<file path="config.mk">
export PLATFORM = asap7
export DESIGN_NAME = core_lsu
export DESIGN_NICKNAME = d
export VERILOG_FILES = /design/src/rtl/core_lsu_pkg.sv /design/src/rtl/core_lsu_align.sv /design/src/rtl/core_lsu.sv
export SDC_FILE = /design/constraint.sdc
export NUM_CORES = 1
export LEC_CHECK = 0
export ABC_AREA = 1
export BUFFER_PORTS_ARGS = -buffer_cell BUFx2_ASAP7_75t_R
export CAP_MARGIN = 20
export CELL_PAD_IN_SITES_DETAIL_PLACEMENT = 0
export CELL_PAD_IN_SITES_GLOBAL_PLACEMENT = 1
export CORE_ASPECT_RATIO = 1.4
export CORE_UTILIZATION = 42
export CORNER = TC
export DETAILED_ROUTE_END_ITERATION = 7
export GPL_TIMING_DRIVEN = 0
export PLACE_DENSITY = 0.93
export SYNTH_ARGS = -nofsm -noshare
export SYNTH_HDL_FRONTEND = slang
export SYNTH_SLANG_ARGS = --single-unit
</file>
<file path="constraint.sdc">
# times in ps, capacitances in fF
create_clock -name clk -period 514 [get_ports clk]
set_input_delay 25.7 -clock clk [delete_from_list [all_inputs] [get_ports clk]]
set_output_delay 25.7 -clock clk [all_outputs]
set_load 2 [all_outputs]
</file>
<file path="src/rtl/core_lsu_pkg.sv">
// core_lsu_pkg: shared types and constants for the load/store unit.
//   state_e     : FSM states (IDLE, REQ, RESP)
//   CAUSE_*     : exception cause codes reported on o_cause
//   op_t        : internal op encoding (size, unsigned, store)
//   decode_op   : one-hot flag vector {lb,lh,lw,lbu,lhu,sb,sh,sw} -> op_t
package core_lsu_pkg;

    typedef enum logic [1:0] {
        ST_IDLE = 2'd0,
        ST_REQ  = 2'd1,
        ST_RESP = 2'd2
    } state_e;

    localparam logic [1:0] CAUSE_ILLEGAL = 2'b00;
    localparam logic [1:0] CAUSE_MIS_LD  = 2'b01;
    localparam logic [1:0] CAUSE_MIS_ST  = 2'b10;
    localparam logic [1:0] CAUSE_BUS     = 2'b11;

    localparam logic [1:0] SZ_B = 2'd0;
    localparam logic [1:0] SZ_H = 2'd1;
    localparam logic [1:0] SZ_W = 2'd2;

    localparam int DEFAULT_TIMEOUT = 255;

    typedef struct packed {
        logic [1:0] size;
        logic       uns;
        logic       store;
    } op_t;

    // Illegal flag combinations decode to all-zero; the caller detects them
    // separately with $onehot.
    function automatic op_t decode_op(input logic [7:0] f);
        op_t o;
        o = '0;
        case (f)
            8'b1000_0000: begin o.size = SZ_B; end
            8'b0100_0000: begin o.size = SZ_H; end
            8'b0010_0000: begin o.size = SZ_W; end
            8'b0001_0000: begin o.size = SZ_B; o.uns = 1'b1; end
            8'b0000_1000: begin o.size = SZ_H; o.uns = 1'b1; end
            8'b0000_0100: begin o.size = SZ_B; o.store = 1'b1; end
            8'b0000_0010: begin o.size = SZ_H; o.store = 1'b1; end
            8'b0000_0001: begin o.size = SZ_W; o.store = 1'b1; end
            default:      o = '0;
        endcase
        return o;
    endfunction

endpackage

</file>
<file path="src/rtl/core_lsu_align.sv">
// core_lsu_align: combinational lane logic for the LSU.
//   op_i, a_i     : operation and byte offset addr[1:0]
//   wdata_i       : raw store data (RS2)
//   rdata_i       : raw bus read data
//   be_o          : byte enables
//   wdata_o       : lane-replicated store data
//   ldata_o       : shifted and sign/zero-extended load data
//   misalign_o    : access is misaligned and must trap
// Macro CORE_LSU_MISALIGN_TRAP_EN: when defined, misaligned halfword/word
// accesses raise misalign_o; when undefined the offset is truncated instead.
module core_lsu_align
    import core_lsu_pkg::*;
(
    input  op_t         op_i,
    input  logic [1:0]  a_i,
    input  logic [31:0] wdata_i,
    input  logic [31:0] rdata_i,
    output logic [3:0]  be_o,
    output logic [31:0] wdata_o,
    output logic [31:0] ldata_o,
    output logic        misalign_o
);

    logic [1:0]  eff_a;
    logic [31:0] sh;

    always_comb begin
        eff_a      = a_i;
        misalign_o = 1'b0;
`ifdef CORE_LSU_MISALIGN_TRAP_EN
        misalign_o = ((op_i.size == SZ_H) && a_i[0]) ||
                     ((op_i.size == SZ_W) && (a_i != 2'b00));
`else
        if (op_i.size == SZ_H) eff_a[0] = 1'b0;
        if (op_i.size == SZ_W) eff_a    = 2'b00;
`endif
        sh = rdata_i >> {eff_a, 3'b000};

        case (op_i.size)
            SZ_B: begin
                be_o    = 4'b0001 << eff_a;
                wdata_o = {4{wdata_i[7:0]}};
                ldata_o = op_i.uns ? {24'b0, sh[7:0]} : {{24{sh[7]}}, sh[7:0]};
            end
            SZ_H: begin
                be_o    = 4'b0011 << eff_a;
                wdata_o = {2{wdata_i[15:0]}};
                ldata_o = op_i.uns ? {16'b0, sh[15:0]} : {{16{sh[15]}}, sh[15:0]};
            end
            default: begin
                be_o    = 4'b1111;
                wdata_o = wdata_i;
                ldata_o = sh;
            end
        endcase
    end

endmodule

</file>
<file path="src/rtl/core_lsu.sv">
// core_lsu: single-outstanding load/store unit for the memory stage.
//   clk, rst          : clock, async active-high reset
//   i_valid/i_ready   : request handshake from execute
//   i_lb..i_sw        : one-hot op flags; addr, wdata, rd_tag operands
//   mem_*             : req/ack data-memory bus
//   o_valid..o_cause  : one-cycle result / exception to write-back
// Misalignment trapping is selected by CORE_LSU_MISALIGN_TRAP_EN (see
// core_lsu_align).
module core_lsu
    import core_lsu_pkg::*;
#(
    parameter int TIMEOUT_CYCLES = DEFAULT_TIMEOUT
) (
    input  logic        clk,
    input  logic        rst,
    input  logic        i_valid,
    output logic        i_ready,
    input  logic        i_lb,
    input  logic        i_lh,
    input  logic        i_lw,
    input  logic        i_lbu,
    input  logic        i_lhu,
    input  logic        i_sb,
    input  logic        i_sh,
    input  logic        i_sw,
    input  logic [31:0] addr,
    input  logic [31:0] wdata,
    input  logic [4:0]  rd_tag,
    output logic        mem_req,
    output logic        mem_we,
    output logic [31:0] mem_addr,
    output logic [3:0]  mem_be,
    output logic [31:0] mem_wdata,
    input  logic        mem_ack,
    input  logic [31:0] mem_rdata,
    input  logic        mem_err,
    output logic        o_valid,
    output logic        o_we,
    output logic [4:0]  o_rd,
    output logic [31:0] o_rdata,
    output logic        o_exc,
    output logic [1:0]  o_cause
);

    localparam int CW = $clog2(TIMEOUT_CYCLES + 1);
    localparam logic [CW-1:0] TO_LIMIT = CW'(TIMEOUT_CYCLES);

    state_e      state_q, state_d;
    op_t         op_q, op_in, op_sel;
    logic [31:0] addr_q, wdata_q, rdata_q;
    logic [4:0]  tag_q;
    logic        exc_q;
    logic [1:0]  cause_q;
    logic [CW-1:0] cnt_q, cnt_nx;

    logic [7:0]  flags;
    logic        illegal, misalign, trap, accept, timeout, idle;
    logic [1:0]  a_sel;
    logic [3:0]  be;
    logic [31:0] wrep, ldata;

    assign flags   = {i_lb, i_lh, i_lw, i_lbu, i_lhu, i_sb, i_sh, i_sw};
    assign op_in   = decode_op(flags);
    assign illegal = !$onehot(flags);
    assign idle    = (state_q == ST_IDLE);
    assign accept  = i_valid && idle;

    // In IDLE the aligner looks at the incoming request so misalignment is
    // known at accept; afterwards it works from the latched op.
    assign op_sel  = idle ? op_in       : op_q;
    assign a_sel   = idle ? addr[1:0]   : addr_q[1:0];
    assign trap    = illegal || misalign;

    assign cnt_nx  = cnt_q + 1'b1;
    assign timeout = (cnt_nx == TO_LIMIT);

    core_lsu_align u_align (
        .op_i       (op_sel),
        .a_i        (a_sel),
        .wdata_i    (wdata_q),
        .rdata_i    (rdata_q),
        .be_o       (be),
        .wdata_o    (wrep),
        .ldata_o    (ldata),
        .misalign_o (misalign)
    );

    // State register
    always_ff @(posedge clk or posedge rst) begin
        if (rst) state_q <= ST_IDLE;
        else     state_q <= state_d;
    end

    // Next state
    always_comb begin
        state_d = state_q;
        case (state_q)
            ST_IDLE: if (i_valid) state_d = trap ? ST_RESP : ST_REQ;
            ST_REQ:  if (mem_ack || timeout) state_d = ST_RESP;
            ST_RESP: state_d = ST_IDLE;
            default: state_d = ST_IDLE;
        endcase
    end

    // Outputs: everything is gated by state so idle/reset values are zero.
    always_comb begin
        i_ready   = idle;
        mem_req   = (state_q == ST_REQ);
        mem_we    = mem_req && op_q.store;
        mem_addr  = mem_req ? {addr_q[31:2], 2'b00} : 32'b0;
        mem_be    = mem_req ? be : 4'b0;
        mem_wdata = mem_we ? wrep : 32'b0;
        o_valid   = (state_q == ST_RESP);
        o_we      = o_valid && !exc_q && !op_q.store;
        o_rd      = o_valid ? tag_q : 5'b0;
        o_rdata   = o_we ? ldata : 32'b0;
        o_exc     = o_valid && exc_q;
        o_cause   = o_exc ? cause_q : 2'b00;
    end

    // Transaction registers and timeout counter
    always_ff @(posedge clk or posedge rst) begin
        if (rst) begin
            op_q    <= '0;
            addr_q  <= '0;
            wdata_q <= '0;
            rdata_q <= '0;
            tag_q   <= '0;
            exc_q   <= 1'b0;
            cause_q <= CAUSE_ILLEGAL;
            cnt_q   <= '0;
        end else begin
            if (accept) begin
                op_q    <= op_in;
                addr_q  <= addr;
                wdata_q <= wdata;
                rdata_q <= '0;
                tag_q   <= rd_tag;
                exc_q   <= trap;
                cause_q <= illegal ? CAUSE_ILLEGAL :
                           (op_in.store ? CAUSE_MIS_ST : CAUSE_MIS_LD);
            end
            if (state_q == ST_REQ) begin
                if (mem_ack) begin
                    rdata_q <= mem_rdata;
                    exc_q   <= mem_err;
                    cause_q <= CAUSE_BUS;
                    cnt_q   <= '0;
                end else if (timeout) begin
                    exc_q   <= 1'b1;
                    cause_q <= CAUSE_BUS;
                    cnt_q   <= '0;
                end else begin
                    cnt_q   <= cnt_nx;
                end
            end
        end
    end

endmodule

</file>
==> results of run 1 <==
-- layout make-up --
class | count | area [µm²]
Inverter | 88 | 3.98
Buffer | 56 | 4.49
Sequential cell | 118 | 44.7
Clock inverter | 10 | 1.24
Multi-Input combinational cell | 552 | 54.1
Fill cell | 1299 | 87.8
Clock buffer | 22 | 4.23
Timing Repair Buffer | 545 | 40.7
Tap cell | 138 | 4.02
Tie cell | 120 | 5.25
-- Yosys cell counts, drive strengths merged --
library cell    n  area share
AO32           34       0.037
TIEHI           1     0.00041
AOI211          7       0.011
OAI22           1      0.0014
OAI21          25       0.027
INV            88       0.037
OR4             1     0.00095
OA211           2      0.0022
XOR2            4      0.0060
NOR3            3      0.0045
OR3            17       0.014
AND2           17       0.014
TIELO           1     0.00041
NAND2          45       0.039
NAND3           3      0.0045
NOR2          163        0.14
AO22            1      0.0012
AO21          109       0.089
DFFASRHQN     118        0.42
OA21           24       0.023
BUF            56       0.041
AND5            1      0.0011
AND3           40       0.033
OR2             1     0.00082
AO221           1      0.0014
AOI21          53       0.058
-- tightest hold or removal path, cell delays in order --
cell     delay (ps)
BUFx2            15
BUFx2            17
INVx1            10
AO32x1           24
AOI21x1           8
-- power groups by stage --
stage	clock network (W)	registers [W]	logic (W)
3_3_place_gp	0	0.000286	0.000200
6_report	0.000308	0.000282	0.000272
4_1_cts	0.000311	0.000281	0.000262
3_5_place_dp	0	0.000285	0.000204
5_1_grt	0.000321	0.000284	0.000284
2_1_floorplan	0	0.000282	0.000161
-- timing repair --
action	CTS	global route
hold buffers	268	44
setup buffers	8	0
endpoints found under the setup margin	32	30
endpoints found under the hold margin	140	16
pin swaps	4	2
resized for setup	0	7
-- registers in the layout (all words and copies together) (netlist names) --
name	flops
exc_q	1
cause_q	2
op_q	4
cnt_q	8
addr_q	32
wdata_q	32
tag_q	5
state_q	2
rdata_q	32
-- through the flow --
| step | area (µm²) | hold WS (ps) | setup WS (ps) | total power (W) | std cells |
|---|---|---|---|---|---|
| final | 163 | 1.64 | 20.2 | 0.000863 | 1649 |
| after global routing | 163 | 1.30 | 0.254 | 0.000890 | 1649 |
| after CTS | 159 | -36.1 | 1.87 | 0.000854 | 1605 |
| after detailed placement | 133 | 50.4 | 44.0 | 0.000489 | 1297 |
| after global placement | 133 | 50.2 | 51.6 | 0.000485 | 1295 |
| after floorplan | 112 | 33.6 | 103 | 0.000443 | 934 |
-- layer usage --
layer | GRT usage | vias to the layer above
M5 | 0.0416 | 2
M7 | 0 | -
M3 | 0.271 | 775
M6 | 0 | 0
M4 | 0.0370 | 145
M1 | - | 3963
M2 | 0.233 | 5514
-- how the worst max path moves through the flow --
stage / endpoint / cells past startpoint
after floorplan: o_rdata[21] / 12
after global placement: o_rdata[28] / 13
after detailed placement: o_rdata[23] / 13
after CTS: o_rdata[6] / 12
after global routing: o_rdata[24] / 15
final: o_rdata[23] / 15
-- logic make-up (layout without fill, tap and decap cells) --
kind of cell,after synthesis,after routing,synth area share
AO/OA/AOI/OAI,257,257,0.251
AND/OR/NAND/NOR,291,291,0.247
other,2,120,0.000816
XOR/XNOR,4,4,0.00599
flip-flops,118,118,0.417
buffers and inverters,144,721,0.0774
==> results.py, run 1 <==
metrics = {
    "finish": {
        "layout.nets": 1612,
        "area_growth_pct": 51.9,
        "final_layout_size_suffix_gt1_frac": 0.461,
        "antenna_cells": 0,
        "final_cell_mix": "BUFx2 (582), NOR2x1 (159), DFFASRHQNx1 (118), TIEHIx1 (118), AO21x1 (109)",
        "layout_commonest_cell": "BUFx2",
        "postLayoutCoreUtil": 0.650,
    },
    "sta": {
        "clock_skew_ps": 5.54,
        "worst_slew_pin_slew_ps": 97.8,
        "report.final.hold_viol_count": 0,
        "slew-limit-headroom": 0.694,
        "rsz0062_at_grt": "false",
        "fmax_mhz": 2030,
        "timing.final.crit_share": 0.961,
        "setup_viol": 0,
        "setup_tns_ps": 0,
        "drv_slew": 0,
        "min_period_ps": 494,
    },
    "power": {
        "p_int_w": 0.000567,
        "p_per_area_nw_per_um2": 5300,
        "comb_power_share": 0.315,
        "p_switching_w": 0.000296,
        "seq_power_share": 0.327,
        "p_clk_frac": 0.357,
        "peakVddDrop_v": 0.00240,
        "leakagePower_nw": 129,
        "p_sw_frac": 0.343,
    },
    "worst_setup_path": {
        "max_stage_delay_ps": 59,
        "crit_type": "register to output pin",
        "cp.buffers_inverters": 6,
        "cp.required_ps": 488,
        "path_delay_family": "buffers and inverters",
        "cp_max_fo": 10,
        "crit-reg2reg-launch": "cnt_q[2]",
        "slowest_stage": "DFFASRHQNx1",
        "start_kind": "register",
        "path_common_cell": "AOI21x1",
        "critical_path_arrival_ps": 468,
        "worstReg2RegEnd": "cause_q[0]",
        "path_cells": "BUFx6f -> AND2x4 -> BUFx4f -> NOR2x1 -> AO21x1 -> INVx1 -> AOI21x1 -> BUFx6f -> AOI21x1 -> OAI21x1 -> AOI21x1 -> NOR2x2 -> BUFx6f -> AOI21x1 -> BUFx2",
        "cp-startpoint": "state_q[0]",
        "r2r_cells": 10,
        "endpoint_kind": "output pin",
        "r2r_slack_ps": 183,
    },
    "min_path": {
        "hold_start": "mem_err",
        "hold-path-cell-count": 5,
        "whs_endpoint": "exc_q",
        "min_path_type": "primary input to register",
    },
    "global_route": {
        "grt_max_degree": 42,
        "grt_pass1_wl_mm": 4.97,
        "grt_overflow": 0,
        "grt_use_total": 0.120,
        "first_global_vias": 9845,
    },
    "place": {
        "io_buffers": 223,
        "dp_hpwl_mm": 2.27,
        "gp_congestion": 0.599,
    },
    "clocking": {
        "cts_root_buf": "BUFx4",
        "cts_sinks": 118,
        "cts_buffers": 17,
        "htreeDepth": 4,
        "cts.clk_slew.worst_paths_ps": 15,
        "clk_latency_ps": 84,
        "cts_tree": "done",
        "max-clock-path-buffers": 2,
    },
    "route": {
        "wl_m2_um": 979,
        "final_antenna_net_count": 0,
        "drt_pass1_iterations": 4,
        "routed-via-count": 10400,
        "m3RoutedLength_mm": 1.74,
        "wl_per_cell_um": 1.95,
        "drt_iter0_markers": 144,
        "drt-total-wl_mm": 3.22,
        "viasPerCell": 6.31,
        "m4_wirelength_um": 351,
        "drc": 0,
    },
    "logic_synthesis": {
        "synth.distinct_cells": 32,
        "ys_seq_elements": 118,
        "synth.cell_area_um2": 107,
        "yosysSeqAreaShare": 0.417,
        "synthCells": 816,
        "avgSynthCellArea_um2": 0.131,
        "yosysWarnings": 1,
    },
    "die": {
        "start_util": 0.428,
        "design.core.area_um2": 250,
        "rows": 69,
        "die_height_um": 20.9,
        "die_w_um": 15.5,
        "die-area_um2": 324,
        "ioPinCount": 227,
    },
    "job": {
        "drv_cap": 0,
    },
    "outcome": {
        "outcome": "finished, final reports clean",
    },
}
Power figures use the tool's default switching activity.
==> run 2, diff against run 1 <==
==> constraint.sdc (replaced) <==
# times in ps, capacitances in fF
create_clock -name clk -period 514 [get_ports clk]
set_input_delay 102.8 -clock clk [delete_from_list [all_inputs] [get_ports clk]]
set_output_delay 102.8 -clock clk [all_outputs]
set_load 2 [all_outputs]
==> results.py, run 2 (same netlist as run 1, synthesis figures left out) <==
metrics = {
    "route": {
        "drt-total-wl_mm": 2.86,
        "drt_iter0_markers": 222,
        "m4_wirelength_um": 310,
        "viasPerCell": 6.60,
        "wl_per_cell_um": 2.11,
        "wl_m2_um": 912,
        "final_antenna_net_count": 0,
        "drc": 0,
        "dr.max_layer_used": "M5",
        "routed-via-count": 8941,
        "m3RoutedLength_mm": 1.48,
        "drt_pass1_iterations": 4,
    },
    "min_path": {
        "hold-path-cell-count": 2,
        "min_path_type": "primary input to register",
        "hold_start": "wdata[29]",
        "whs_endpoint": "wdata_q[29]",
    },
    "clocking": {
        "cts_buffers": 17,
        "cts_sinks": 118,
        "max-clock-path-buffers": 2,
        "cts_root_buf": "BUFx4",
        "clk_latency_ps": 86,
        "cts.clk_slew.worst_paths_ps": 16,
        "htreeDepth": 4,
        "cts_tree": "done",
    },
    "sta": {
        "worst_slew_pin_slew_ps": 124,
        "timing.final.crit_share": 1.09,
        "clock_skew_ps": 6.49,
        "setup_slack_ps": -44.3,
        "setup_viol": 33,
        "min_period_ps": 558,
        "slew-limit-headroom": 0.614,
        "drv_slew": 0,
        "fmax_mhz": 1790,
        "rsz0062_at_grt": "true",
        "report.final.hold_viol_count": 0,
    },
    "outcome": {
        "violations": "setup timing",
        "outcome": "complete, but fails checks",
    },
    "worst_setup_path": {
        "crit_type": "primary input to output pin",
        "worstReg2RegEnd": "cause_q[0]",
        "endpoint_kind": "output pin",
        "cp.required_ps": 411,
        "start_kind": "primary input",
        "crit-reg2reg-launch": "cnt_q[1]",
        "cp_max_fo": 10,
        "r2r_cells": 10,
        "critical_path_arrival_ps": 456,
        "r2r_slack_ps": 180,
    },
    "finish": {
        "regArea_um2": 44.7,
        "fill_cells": 1410,
        "postLayoutCoreUtil": 0.571,
        "layout.nets": 1319,
        "final_cell_mix": "BUFx2 (242), NOR2x1 (151), DFFASRHQNx1 (118), TIEHIx1 (118), AO21x1 (109)",
        "multi_input_area_um2": 54.8,
        "area_growth_pct": 33.4,
        "layout_commonest_cell": "BUFx2",
        "final_layout_size_suffix_gt1_frac": 0.341,
        "antenna_cells": 0,
        "top_regs": "addr_q (32), rdata_q (32), wdata_q (32)",
    },
    "die": {
        "die_height_um": 20.9,
        "die_w_um": 15.5,
        "rows": 69,
        "design.core.area_um2": 250,
        "die-area_um2": 324,
        "start_util": 0.428,
        "ioPinCount": 227,
    },
    "global_route": {
        "grt_pass1_wl_mm": 4.40,
        "grt_max_degree": 46,
        "grt_use_total": 0.107,
        "first_global_vias": 8495,
        "grt_overflow": 0,
    },
    "power": {
        "total_power_w": 0.000786,
        "p_per_area_nw_per_um2": 5500,
        "peakVddDrop_v": 0.00185,
        "leakagePower_nw": 112,
    },
    "job": {
        "drv_cap": 0,
    },
    "place": {
        "dp_hpwl_mm": 2.27,
        "gp_congestion": 0.604,
        "io_buffers": 223,
    },
}
run 2: changes by cell type in the layout (fill, tap and decap cells not counted), moves of 4 or more:
cell,before,now
BUFx2,582,242
BUFx3,11,49
NOR2x1,159,151
NOR2x2,4,12
BUFx6f,6,12
INVx3,2,6
run 2: worst max-delay path by stage:
stage          cells past startpoint  slack [ps]           to        from
2_1_floorplan                     15         -18  o_rdata[21]        i_sh
4_1_cts                           15         -39  o_rdata[31]  state_q[1]
6_report                          17         -44   o_rdata[8]        i_sb
3_5_place_dp                      16        -102  o_rdata[27]        i_sb
3_3_place_gp                      16         -98  o_rdata[28]        i_sb
5_1_grt                           14         -58   o_rdata[8]  state_q[1]
run 2: repair_timing:
action,CTS,global route
hold buffers,0,0
gates resized for setup,58,11
setup buffers,20,6
setup endpoints to repair,46,73
pin swaps,15,7
cloned,2,1
hold endpoints to repair,0,0
run 2: metrics by stage:
step / area, µm² / setup TNS [ps] / worst slack [ps] / instances / hold slack, ps
finish: 143 / -1217 / -44.3 / 1355 / 37.5
global route: 143 / -1803 / -58.0 / 1355 / 32.2
CTS: 142 / -1137 / -38.6 / 1349 / 33.7
detailed placement: 134 / -2738 / -102 / 1297 / 68.9
global placement: 133 / -3791 / -98.4 / 1295 / 67.8
floorplan: 112 / -176 / -17.6 / 934 / 65.9
run 2: power breakdown:
part | internal [W] | total [W] | leakage (nW) | switching (W)
Combinational | 0.000100 | 0.000220 | 86.3 | 0.000119
Clock | 0.000162 | 0.000284 | 6.72 | 0.000121
Sequential | 0.000249 | 0.000282 | 19.0 | 0.0000335
run 2: critical path: stages:
cell and delay [ps]:
BUFx2 25, NOR2x2 24, NAND2x2 19, INVx2 9, NAND2x1 16, NAND2x1 16
AOI21x1 27, BUFx3 27, OAI21x1 16, BUFx6f 26, NOR2x2 20, BUFx6f 30
NOR2x1 13, AOI211x1 23, OAI21x1 17, AOI21x1 16, BUFx3 23
run 2: metal layers:
| layer | global-route usage | vias up |
|---|---|---|
| M3 | 0.229 | 598 |
| M4 | 0.0454 | 141 |
| M5 | 0.0434 | 0 |
| M6 | 0 | 0 |
| M7 | 0 | - |
| M2 | 0.207 | 4827 |
| M1 | - | 3375 |
run 2: cell type report:
class                   instances  share of cell area
clock buffers                  21              0.0270
multi-input cells             552               0.383
inverters                      88              0.0286
repair buffers                253               0.142
well taps                     138              0.0282
clock inverters                10             0.00632
plain buffers                  55              0.0353
tie cells                     120              0.0367
flip-flops and latches        118               0.313
==> run 3, diff against run 2 <==
SETUP_SLACK_MARGIN = 20.0   (was unset)
==> results.py, run 3 (same netlist as run 1, synthesis figures left out) <==
metrics = {
    "route": {
        "wl_per_cell_um": 2.11,
        "drt-total-wl_mm": 2.87,
        "routed-via-count": 8912,
        "drt_iter0_markers": 184,
        "viasPerCell": 6.54,
        "drc": 0,
        "final_antenna_net_count": 0,
        "drt_pass1_iterations": 4,
    },
    "finish": {
        "fill_cells": 1346,
        "multi_input_area_um2": 55.5,
        "area_growth_pct": 36.4,
        "top_regs": "addr_q (32), rdata_q (32), wdata_q (32)",
        "fin_cells": 1362,
        "final_layout_size_suffix_gt1_frac": 0.359,
        "final_cell_mix": "BUFx2 (220), NOR2x1 (137), DFFASRHQNx1 (118), TIEHIx1 (118), AO21x1 (109)",
        "antenna_cells": 0,
        "layout_commonest_cell": "BUFx2",
        "regArea_um2": 44.7,
        "layout.nets": 1325,
        "postLayoutCoreUtil": 0.584,
    },
    "place": {
        "dp_cells": 1297,
        "gp_congestion": 0.602,
        "io_buffers": 223,
        "dp_hpwl_mm": 2.26,
    },
    "global_route": {
        "grt_overflow": 0,
        "first_global_vias": 8538,
        "grt_pass1_wl_mm": 4.44,
        "grt_max_degree": 43,
        "grt_use_total": 0.109,
    },
    "outcome": {
        "violations": "setup timing",
        "outcome": "complete, but fails checks",
    },
    "sta": {
        "fmax_mhz": 1810,
        "report.final.hold_viol_count": 0,
        "drv_slew": 0,
        "rsz0062_at_grt": "true",
        "setup_viol": 33,
        "worst_slew_pin_slew_ps": 105,
        "slew-limit-headroom": 0.671,
        "min_period_ps": 551,
        "setup_slack_ps": -37.5,
        "clock_skew_ps": 7.11,
        "timing.final.crit_share": 1.07,
    },
    "worst_setup_path": {
        "endpoint_kind": "output pin",
        "cp_max_fo": 7,
        "start_kind": "register",
        "cp.required_ps": 411,
        "crit_type": "register to output pin",
        "critical_path_arrival_ps": 449,
    },
    "die": {
        "design.core.area_um2": 250,
        "rows": 69,
        "die_w_um": 15.5,
        "ioPinCount": 227,
        "die_height_um": 20.9,
        "die-area_um2": 324,
        "start_util": 0.428,
    },
    "power": {
        "total_power_w": 0.000816,
        "peakVddDrop_v": 0.00191,
        "leakagePower_nw": 118,
        "p_per_area_nw_per_um2": 5580,
    },
    "job": {
        "drv_cap": 0,
    },
    "min_path": {
        "min_path_type": "primary input to asynchronous set/reset pin",
    },
    "clocking": {
        "cts_sinks": 118,
        "clk_latency_ps": 86,
        "htreeDepth": 4,
        "cts_tree": "done",
        "cts_root_buf": "BUFx4",
        "cts.clk_slew.worst_paths_ps": 15,
        "max-clock-path-buffers": 2,
        "cts_buffers": 17,
    },
}
## run 3: changes by cell type in the layout (fill, tap and decap cells not counted), moves of 4 or more
| cell | before | now |
|---|---|---|
| BUFx2 | 242 | 220 |
| BUFx3 | 49 | 64 |
| NOR2x1 | 151 | 137 |
| NOR2x2 | 12 | 26 |
| BUFx6f | 12 | 22 |
| INVx1 | 79 | 75 |
## run 3: critical path, cell delays in order (launching register included)
cell,delay [ps]
DFFASRHQNx1,62
BUFx6f,23
AND2x4,22
BUFx12f,20
NOR2x2,8
AO21x1,21
BUFx3,20
OAI21x1,15
BUFx6f,25
NOR2x2,26
BUFx6f,29
NOR2x1,12
AOI211x1,22
OAI21x1,15
AOI21x1,16
BUFx3,22
## run 3: per-layer routing
layer	share of wire	wire length, µm	up-vias	global-route usage
M7	0	0	-	0
M6	0	0	0	0
M5	0.051	147	0	0.0424
M4	0.11	317	136	0.0414
M3	0.51	1470	637	0.229
M2	0.32	931	4750	0.218
M1	-	-	3389	-
## run 3: worst paths after layout
path,endpoint,depth (start not counted),slack [ps],start
worst min register to register,rdata_q[0],2,68,rdata_q[0]
max in group asynchronous,wdata_q[30],4,338,rst
worst min-delay path,addr_q[30],2,33,rst
min in group clk,addr_q[25],2,38,addr[25]
worst max-delay path,o_rdata[9],15,-37,state_q[0]
worst max register to register,cause_q[0],10,177,cnt_q[1]
## run 3: cell type report
type / count / share of cell area
multi-input combinational: 552 / 0.380
sequential: 118 / 0.306
timing repair buffer: 258 / 0.146
buffer: 56 / 0.0379
tie: 120 / 0.0359
inverter: 88 / 0.0289
clock buffer: 21 / 0.0275
tap: 138 / 0.0275
clock inverter: 11 / 0.0102
## run 3: timing repair
| item | 4_1_cts | 5_1_grt |
|---|---|---|
| gates cloned | 3 | 3 |
| gates resized for setup | 85 | 43 |
| pin swaps | 23 | 14 |
| setup buffers | 24 | 3 |
| endpoints found under the setup margin | 89 | 68 |
| hold buffers | 0 | 0 |
## run 3: through the flow
| step | setup TNS (ps) | instance area (µm²) | worst slack, ps | hold slack [ps] |
|---|---|---|---|---|
| floorplan | -176 | 113 | -17.6 | 65.9 |
| global placement | -4047 | 133 | -98.0 | 67.8 |
| detailed placement | -2642 | 134 | -102 | 68.2 |
| CTS | -873 | 144 | -31.4 | 34.4 |
| global route | -1669 | 146 | -55.2 | 30.0 |
| finish | -1063 | 146 | -37.5 | 33.3 |
## run 3: power by group
part           internal [W]  switching, W  leakage (nW)  total [W]
registers          0.000249     0.0000343          19.0   0.000283
clock network      0.000172      0.000129          7.26   0.000302
logic              0.000109      0.000123          91.4   0.000232
